[src/rtl/gift_round_ctrl_if.sv]
// Round handshake and key/constant bus between the GIFT-128 round
// controller and the state datapath.
interface gift_round_ctrl_if;
    logic         start;
    logic [127:0] key_in;
    logic         round_ready;
    logic         round_valid;
    logic [4:0]   rcon;
    logic [5:0]   rc;
    logic [31:0]  rk_u;
    logic [31:0]  rk_v;
    logic         busy;
    logic         done;

    modport master (
        output start, key_in, round_ready,
        input  round_valid, rcon, rc, rk_u, rk_v, busy, done
    );

    modport slave (
        input  start, key_in, round_ready,
        output round_valid, rcon, rc, rk_u, rk_v, busy, done
    );
endinterface

[src/rtl/gift_round_ctrl.sv]
// GIFT-128 round sequencer: round index, 6-bit LFSR constant and
// per-round key halves U/V under a start/ready/done handshake.
module gift_round_ctrl #(
    parameter int ROUNDS = 28
) (
    input  logic             clk,
    input  logic             rst,
    gift_round_ctrl_if.slave bus
);
    typedef enum logic [1:0] {IDLE, RUN, FIN} state_t;

    localparam logic [4:0] LAST = 5'(ROUNDS);

    state_t         state_q, state_d;
    logic [4:0]     rcon_q, rcon_d;
    logic [5:0]     rc_q, rc_d;
    logic [127:0]   key_q, key_d;
    logic [15:0]    k1, k0;
    logic [127:0]   key_nxt;

    assign k1 = key_q[31:16];
    assign k0 = key_q[15:0];
    // k7' = k1 >>> 2, k6' = k0 >>> 12, the rest shift down two words
    assign key_nxt = {k1[1:0], k1[15:2], k0[11:0], k0[15:12], key_q[127:32]};

    always_comb begin
        state_d = state_q;
        rcon_d  = rcon_q;
        rc_d    = rc_q;
        key_d   = key_q;
        unique case (state_q)
            IDLE: begin
                if (bus.start) begin
                    key_d   = bus.key_in;
                    rcon_d  = 5'd1;
                    rc_d    = 6'b000001;
                    state_d = RUN;
                end
            end
            RUN: begin
                if (bus.round_ready) begin
                    if (rcon_q == LAST) begin
                        state_d = FIN;
                        rcon_d  = '0;
                        rc_d    = '0;
                        key_d   = '0;
                    end else begin
                        rcon_d = rcon_q + 5'd1;
                        rc_d   = {rc_q[4:0], rc_q[5] ^ rc_q[4] ^ 1'b1};
                        key_d  = key_nxt;
                    end
                end
            end
            FIN: state_d = IDLE;
            default: state_d = IDLE;
        endcase
    end

    always_ff @(posedge clk) begin
        if (rst) begin
            state_q <= IDLE;
            rcon_q  <= '0;
            rc_q    <= '0;
            key_q   <= '0;
        end else begin
            state_q <= state_d;
            rcon_q  <= rcon_d;
            rc_q    <= rc_d;
            key_q   <= key_d;
        end
    end

    assign bus.round_valid = (state_q == RUN);
    assign bus.busy        = (state_q == RUN);
    assign bus.done        = (state_q == FIN);
    assign bus.rcon        = rcon_q;
    assign bus.rc          = rc_q;
    assign bus.rk_u        = key_q[95:64];
    assign bus.rk_v        = key_q[31:0];
endmodule

[src/flat_wrapper.sv]
// flat-port wrapper written by rule: the top's interface ports become plain ports
module gift_round_ctrl_flat 
#(
    parameter int ROUNDS = 28
)
  (clk, rst, bus_start, bus_key_in, bus_round_ready, bus_round_valid, bus_rcon, bus_rc, bus_rk_u, bus_rk_v, bus_busy, bus_done);
  gift_round_ctrl_if bus_i ();
  input  logic clk;
  input  logic rst;
  input wire logic [$bits(bus_i.start)-1:0] bus_start;
  input wire logic [$bits(bus_i.key_in)-1:0] bus_key_in;
  input wire logic [$bits(bus_i.round_ready)-1:0] bus_round_ready;
  output wire logic [$bits(bus_i.round_valid)-1:0] bus_round_valid;
  output wire logic [$bits(bus_i.rcon)-1:0] bus_rcon;
  output wire logic [$bits(bus_i.rc)-1:0] bus_rc;
  output wire logic [$bits(bus_i.rk_u)-1:0] bus_rk_u;
  output wire logic [$bits(bus_i.rk_v)-1:0] bus_rk_v;
  output wire logic [$bits(bus_i.busy)-1:0] bus_busy;
  output wire logic [$bits(bus_i.done)-1:0] bus_done;
  assign bus_i.start = bus_start;
  assign bus_i.key_in = bus_key_in;
  assign bus_i.round_ready = bus_round_ready;
  assign bus_round_valid = bus_i.round_valid;
  assign bus_rcon = bus_i.rcon;
  assign bus_rc = bus_i.rc;
  assign bus_rk_u = bus_i.rk_u;
  assign bus_rk_v = bus_i.rk_v;
  assign bus_busy = bus_i.busy;
  assign bus_done = bus_i.done;
  gift_round_ctrl #(.ROUNDS(ROUNDS)) u_core (.clk(clk), .rst(rst), .bus(bus_i));
endmodule
[config.mk]
export PLATFORM = ihp-sg13g2
export DESIGN_NAME = gift_round_ctrl_flat
export DESIGN_NICKNAME = d
export VERILOG_FILES = /design/src/rtl/gift_round_ctrl_if.sv /design/src/rtl/gift_round_ctrl.sv /design/src/flat_wrapper.sv
export SDC_FILE = /design/constraint.sdc
export NUM_CORES = 1
export LEC_CHECK = 0
export BUFFER_PORTS_ARGS = -buffer_cell sg13g2_buf_2
export CORE_AREA = 18 18 184 187
export DETAILED_ROUTE_END_ITERATION = 8
export DIE_AREA = 0 0 202 205
export PLACE_DENSITY = 0.8
export SLEW_MARGIN = 20
export SYNTH_ARGS = -nofsm -noshare
export SYNTH_HDL_FRONTEND = slang
export SYNTH_SLANG_ARGS = --single-unit
[constraint.sdc]
create_clock -name clk -period 1.55 [get_ports clk]
set_clock_uncertainty 0.15 [all_clocks]
set_input_delay 0.31 -clock clk [delete_from_list [all_inputs] [get_ports clk]]
set_output_delay 0.31 -clock clk [all_outputs]
set_load 0.05 [all_outputs]
# == Yosys cells after proc, flatten, opt, wreduce, memory -nomap -nowiden ==
# Cells that the tools add are included.
# classes
n_eq_ne,6
bitwise_logic,2
shift,0
div_mod_pow,0
add_sub_neg,1
n_reduce_logical,4
muxes,16
multipliers,0
order_cmp,0
# ops
operator,n
$mux W128,3
$pmux W128 S2,1
$mux W6,3
$mux W5,3
$pmux W6 S2,1
$pmux W5 S2,1
$mux W2,3
$reduce_and A3 Y1,2
$add A5 B1 Y5 const B,1
$eq A5 B5 Y1 const B,1
$ne A2 B2 Y1 const B,2
$pmux W2 S2,1
$eq A2 B1 Y1 const B,1
$eq A2 B2 Y1 const B,1
$logic_not A2 Y1,1
$ne A2 B1 Y1 const B,1
$reduce_bool A2 Y1,1
$not A1 Y1,1
$xor A1 B1 Y1,1
# totals
out_inout_bits,78
wordCells,33
latchBits,0
reg_bits,141
mem_count,0
mem_bits_ro,0
mem_bits_rw,0
inputBits,132

# == Logic depth before layout (Yosys ltp) ==
# Gate-level depths: netlist of run 1.
# depth
ltp_word,5
ltp_mapped,8
ltp_nobuf,4

# == Least setup slack after synthesis of run 1 ==
# Ideal clock, no wire load.
# synth_path
path_type,flip-flop to flip-flop
startpoint,"reg u_core.rcon_q[2], in the netlist u_core.bus.rcon[2]"
endpoint,reg u_core.key_q[86]
path_slack_ns,0.246
stages_incl_launch_ff,7
t_required_ns,1.278
n_path_buf,2
setup_time_ns,0.122
t_arrival_ns,1.032
period_less_slack_ns,1.304
path_cell_list,dfrbpq_1 > and3_2 > a21oi_2 > buf_4 > buf_4 > a221oi_1 > nor2_1
# synth_between
elab_chain_len,4
# synth_rtl
element,line_no,text
start: declaration,gift_round_ctrl.sv:15,"logic [4:0] rcon_q, rcon_d;"
start signal: assignment,gift_round_ctrl.sv:67,rcon_q <= rcon_d;
$eq A5 B5 Y1,gift_round_ctrl.sv:42,if (rcon_q == LAST) begin
$mux W128,gift_round_ctrl.sv:42,
$mux W128,gift_round_ctrl.sv:41,if (bus.round_ready) begin
$pmux W128 S2,gift_round_ctrl.sv:31,unique case (state_q)
end signal: assignment,gift_round_ctrl.sv:69,key_q <= key_d;
end: declaration,gift_round_ctrl.sv:17,"logic [127:0] key_q, key_d;"
# No other way between the ends. The select of a mux whose other input is x is not followed.
# A chain may end at the register's enable or synchronous reset.

# == Worst setup path in the final report of run 1 ==
# layout_path
startpoint,in bus_round_ready
endpoint,reg u_core.key_q[70]
# layout_between
elab_chain_len,2
# layout_rtl
element,line_no,text
start: declaration,flat_wrapper.sv:12,input wire logic [$bits(bus_i.round_ready)-1:0] bus_round_ready;
$ne A2 B2 Y1 (no source line),n/a,
$reduce_and A3 Y1 (no source line),n/a,
# No other way between the ends.

==> results of run 1 <==
[layer usage]
layer,vias to the layer above,wire length [microns],global-route usage
Metal2,3404,17500,0.271
Metal5,-,7,0
Metal3,214,16100,0.183
Metal4,2,1340,0.00543
Metal1,3850,-,-
[power breakdown]
part	total (mW)	switching (mW)	internal (mW)
Combinational	1.23	0.745	0.490
Clock	4.42	1.34	3.08
Sequential	5.42	0.146	5.27
[metrics by stage]
step / worst slack (ns) / util / area, sq um / hold WS (ns)
2_1_floorplan: 0.246 / - / 15000 / 0.117
3_3_place_gp: 0.115 / 0.605 / 16700 / 0.133
3_5_place_dp: 0.0774 / 0.605 / 16700 / 0.136
4_1_cts: 0.0191 / 0.683 / 18800 / 0.0232
5_1_grt: 0.0163 / 0.683 / 18800 / 0.0196
6_report: 0.0485 / 0.683 / 18800 / 0.0394
[layout make-up]
type                       count  area, sq um
tie                          141         1020
clock inverter                13         70.8
timing repair buffer         389         3800
clock buffer                  49         1500
inverter                       5         30.8
fill                        1307         8730
sequential                   141         6910
multi-input combinational    574         5470
[kinds of logic after synthesis]
kind of cell	Yosys count	share of synthesized area
buf+inv	153	0.117
flops	141	0.492
compound gates	209	0.173
simple gates	361	0.213
other cells	1	0.000517
xor+xnor	3	0.00310
mux	1	0.00142
[cell usage in the layout, fill, tap and decap left out]
master / n
a21oi_1: 13
a21oi_2: 1
a221oi_1: 95
a22oi_1: 1
and2_1: 4
and2_2: 1
and3_2: 1
buf_1: 104
buf_16: 16
buf_2: 229
buf_4: 11
buf_8: 43
dfrbpq_1: 141
dlygate4sd3_1: 35
inv_1: 16
inv_2: 2
mux2_2: 1
nand2_1: 74
nand2_2: 1
nand2b_1: 1
nand2b_2: 1
nand3_1: 73
nand3b_1: 1
nand4_1: 2
nor2_1: 101
nor2_2: 1
nor2b_1: 2
nor3_2: 1
nor4_1: 2
o21ai_1: 99
or2_1: 95
tiehi: 141
xnor2_1: 3
[worst max-delay path by stage]
stage,from,to,cells past startpoint
floorplan,u_core.bus.rcon[2],u_core.key_q[86],6
global placement,bus_round_ready,u_core.key_q[71],7
detailed placement,bus_round_ready,u_core.key_q[37],7
CTS,bus_round_ready,u_core.key_q[70],8
global route,bus_round_ready,u_core.key_q[70],8
finish,bus_round_ready,u_core.key_q[70],8
[worst max-delay path, stage by stage]
cell and delay (ns):
dlygate4sd3_1 0.37, buf_2 0.10, mux2_2 0.17, and2_2 0.16, buf_8 0.11, buf_1 0.15
o21ai_1 0.16, nor2_1 0.07
[sequential cells by signal, summed over array words and instances, names as in the netlist]
| name | cells |
|---|---|
| u_core.state_q | 2 |
| u_core.key_q | 128 |
| u_core.bus.rcon | 5 |
| u_core.bus.rc | 6 |
[repair_timing]
item / in CTS / in global routing
hold buffers: 35 / 0
resized for setup: 0 / 3
endpoints found under the setup margin: 0 / 16
hold endpoints to repair: 33 / 0
==> results.cfg, run 1 <==
[timing]
finalSetupViolations = 0
tightest_slew_ns = 0.279
period_share = 0.969
final_hold_viol_count = 0
rsz0062_at_grt = false
fanout_violations = 1
fin_crit_ns = 1.50
max_freq_mhz = 666
fin_setup_tns_ns = 0
slew_headroom = 0.889
maxSlewViolCount = 0

[placement]
gp_congestion = 0.575
dp_cells = 1215
port_buffers = 209
dpl.hpwl_microns = 26600

[final_layout]
antenna_cells = 0
drive_above_1_share = 0.236
syn2layout_area_growth_pct = 34.1
layout.nets = 1433
final_cells = 1312

[synthesis]
netlist.area_leader.share = 0.492
avgSynthCellArea_sq_um = 16.1
yosys-top-cells-count = dfrbpq_1, nor2_1, o21ai_1
ys_seq_area_frac = 0.492
synth.distinct_cells = 30
netlist_instances = 869
netlist_area_sq_mm = 0.0140
ys_ff_latch = 141
yosysMostFrequentCell = dfrbpq_1
synthTopCellsByArea = dfrbpq_1, a221oi_1, o21ai_1
yosysWarnings = 1
synth_top_area_cell = dfrbpq_1
dominantRegCellSynth = dfrbpq_1

[clock_network]
worstSkewPairLatency_ns = 0.37
tritoncts = built
cts_buffer_depth = 3
htree_levels = 5
cts_made_buffers = 49
clk_pin_slew_worst_paths_ns = 0.03
cts_setup_buffers = 0
cts_num_sinks = 141
root_buffer = buf_8

[floorplan]
initial_core_util = 0.509
taps = 0
row_count = 44
die_w_microns = 202
ioPinCount = 210
core_sq_mm = 0.0275
die_h_microns = 205
die_area_sq_mm = 0.0414

[run]
cap_violations = 0

[hold_path]
hp-class = input pin to flip-flop
holdPathStages = 3
min_from = bus_key_in[121]
hold_end = u_core.key_q[121]

[power_and_ir_drop]
power_mw = 11.1
leakagePower_nw = 687
vdd_drop_max_mv = 8.01
power_density_mw_per_mm2 = 589

[worst_setup_path]
critPathKind = input pin to flip-flop
worst_setup_path_start_kind = input pin
crit_path_end_kind = flip-flop
required_ns = 1.64
path_max_fanout = 8
reg2reg_from = u_core.state_q[0]
worstReg2RegEnd = u_core.key_q[34]
critPathArrivalTime_ns = 1.59
reg2regPathDepth = 7
ff2ff_setup_slack_ns = 0.11

[outcome]
status = complete, but fails checks
violations = fanout limit

[drt]
viasPerCell = 5.69
dr_total_vias = 7470
drtIter0Drc = 553
antenna_left = 0
finalWirelength_microns = 34900
drc = 0
drt-wirelength-per-cell_microns = 26.6
dr.pass1.iters = 4

[global_route]
grt_max_degree = 17
gr-total-overflow = 0
grt_pass1_vias = 7782
antenna_found_initial = 0
globalRouteTotalUtil = 0.112
grt_pass1_wl_microns = 53600
No activity file was read; power rests on OpenSTA's default activity.
==> run 2, diff against run 1 <==
--- a/config.mk
+++ b/config.mk
@@ -5,10 +5,11 @@
 export SDC_FILE = /design/constraint.sdc
 export NUM_CORES = 1
 export LEC_CHECK = 0
+export ABC_AREA = 1
 export BUFFER_PORTS_ARGS = -buffer_cell sg13g2_buf_2
-export CORE_AREA = 18 18 184 187
+export CORE_AREA = 18 18 183 186
 export DETAILED_ROUTE_END_ITERATION = 8
-export DIE_AREA = 0 0 202 205
+export DIE_AREA = 0 0 201 204
 export PLACE_DENSITY = 0.8
 export SLEW_MARGIN = 20
 export SYNTH_ARGS = -nofsm -noshare
==> results.cfg, run 2 <==
[placement]
dpl.hpwl_microns = 25800
port_buffers = 209
pre_cts_ws_ns = 0.0307
gp_congestion = 0.538
postPlaceCellArea_sq_mm = 0.0165
dp_cells = 1213

[timing]
slew_headroom = 0.908
fin_crit_ns = 1.51
setup_ws_ns = 0.0372
finalSetupViolations = 0
final_hold_viol_count = 0
period_share = 0.976
tightest_slew_ns = 0.230
maxSlewViolCount = 0
fanout_violations = 1
rsz0062_at_grt = true
fin_setup_tns_ns = 0
max_freq_mhz = 661

[clock_network]
worstSkewPairLatency_ns = 0.37
cts_made_buffers = 49
tritoncts = built
htree_levels = 5
cts_buffer_depth = 3
clk_pin_slew_worst_paths_ns = 0.03
cts_num_sinks = 141
root_buffer = buf_8
cts_setup_buffers = 0

[power_and_ir_drop]
vdd_drop_max_mv = 20.7
swShare = 0.245
power.share.combinational = 0.178
power_frac_clock = 0.356
power_mw = 12.4
internal-power_mw = 9.38
seqPwrFrac = 0.466
leakagePower_nw = 680
power_density_mw_per_mm2 = 655
switchingPower_mw = 3.04

[floorplan]
ioPinCount = 210
die_area_sq_mm = 0.0410
initial_core_util = 0.510
die_w_microns = 201
core_sq_mm = 0.0274
taps = 0
row_count = 44
die_h_microns = 204

[final_layout]
final_area_sq_mm = 0.0189
largest_reg_flops = 128
multi_input_area_sq_mm = 0.00542
antenna_cells = 0
syn2layout_area_growth_pct = 35.7
top_register = u_core.key_q
drive_above_1_share = 0.311
layout.nets = 1447
fillers = 1269
regArea_sq_mm = 0.00691
final_cells = 1326
mostFrequentLayoutCell = buf_2
final_cell_mix = buf_2, a21oi_1, tiehi

[synthesis]
ys_ff_latch = 141
yosysMostFrequentCell = a21oi_1
netlist_instances = 862
netlist.area_leader.share = 0.495
synth.distinct_cells = 24
synthTopCellsByArea = dfrbpq_1, a21oi_1, o21ai_1
synth_top_area_cell = dfrbpq_1
netlist_area_sq_mm = 0.0140
ys_seq_area_frac = 0.495
dominantRegCellSynth = dfrbpq_1
avgSynthCellArea_sq_um = 16.2
yosys-top-cells-count = a21oi_1, dfrbpq_1, o21ai_1
yosysWarnings = 1

[drt]
antenna_left = 0
drt-wirelength-per-cell_microns = 26.0
dr.pass1.iters = 4
wl_metal2_microns = 18200
drc = 0
route.metal3.wl_microns = 14600
viasPerCell = 5.60
drtIter0Drc = 534
finalWirelength_microns = 34400
dr_total_vias = 7422
wl_metal4_microns = 1590

[worst_setup_path]
slowest_delay_ns = 0.35
slowest_stage = dlygate4sd3_1
path_buf_inv = 6
crit_path_end_kind = flip-flop
ff2ff_setup_slack_ns = 0.11
required_ns = 1.64
worst_setup_path_start_kind = input pin
path_cells = dlygate4sd3_1, buf_2, nand2_1, a21oi_2, inv_1, buf_8, buf_4, buf_1, a21oi_1, a21oi_1
critPathArrivalTime_ns = 1.60
crit_family = buffers and inverters
path_max_fanout = 8
cpMostUsedCell = a21oi_1
critPathKind = input pin to flip-flop

[global_route]
grt_pass1_vias = 7578
gr-total-overflow = 0
grt_max_degree = 17
grt_pass1_wl_microns = 51200
globalRouteTotalUtil = 0.108
antenna_found_initial = 0

[outcome]
status = complete, but fails checks
violations = fanout limit

[hold_path]
hp-class = input pin to flip-flop

[run]
cap_violations = 0
==> run 2: worst reg2reg max path: stages (launching register included) <==
cell and delay [ns]:
dfrbpq_2 0.23, inv_8 0.05, nor2_2 0.12, nand2_2 0.10, nand2_2 0.12, buf_2 0.19, buf_1 0.15, nand2_1 0.10
a21oi_1 0.10
==> run 2: layout make-up <==
type                       count  share of cell area
sequential                   141               0.365
inverter                       7             0.00287
tie                          141              0.0540
clock buffer                  49              0.0794
timing repair buffer         401               0.209
clock inverter                13             0.00373
multi-input combinational    574               0.286
==> run 2: cells by family (layout without fill, tap and decap cells) <==
kind of cell | Yosys count | after routing | share of synthesized area
AO/OA/AOI/OAI | 399 | 399 | 0.279
AND/OR/NAND/NOR | 173 | 173 | 0.106
buffers and inverters | 146 | 470 | 0.117
flip-flops | 141 | 141 | 0.495
XOR/XNOR | 2 | 2 | 0.00208
other | 1 | 141 | 0.000520
==> run 2: power by group through the flow <==
stage          clock, mW  combinational, mW  sequential (mW)
2_1_floorplan          0               1.66             5.74
3_3_place_gp           0               2.04             5.81
3_5_place_dp           0               2.08             5.82
4_1_cts             4.43               2.16             5.79
5_1_grt             4.61               2.39             5.83
6_report            4.42               2.21             5.79
==> run 2: timing repair <==
item / in CTS / in global routing
setup endpoints to repair: 0 / 52
hold buffers: 40 / 11
resized for setup: 0 / 11
endpoints found under the hold margin: 40 / 11
==> run 2: metrics by stage <==
stage | utilization | hold WS, ns
finish | 0.692 | 0.0158
global placement | 0.602 | 0.139
global route | 0.692 | 0.00103
CTS | 0.684 | 0.000189
detailed placement | 0.603 | 0.142
floorplan | - | 0.129
==> run 2: path summary, 6_finish.rpt <==
| check | end | startpoint | depth (start not counted) |
|---|---|---|---|
| worst max-delay path | u_core.key_q[113] | bus_round_ready | 10 |
| worst min-delay path | u_core.key_q[77] | bus_key_in[77] | 3 |
| worst max register to register | u_core.key_q[39] | u_core.state_q[0] | 8 |
| worst min register to register | u_core.key_q[3] | u_core.key_q[35] | 2 |
==> run 2: layer usage <==
metal,track usage,part of all wire,vias to the layer above
Metal4,0.00316,0.046,4
Metal5,0,0.0014,-
Metal3,0.168,0.42,264
Metal1,-,-,3803
Metal2,0.272,0.53,3351
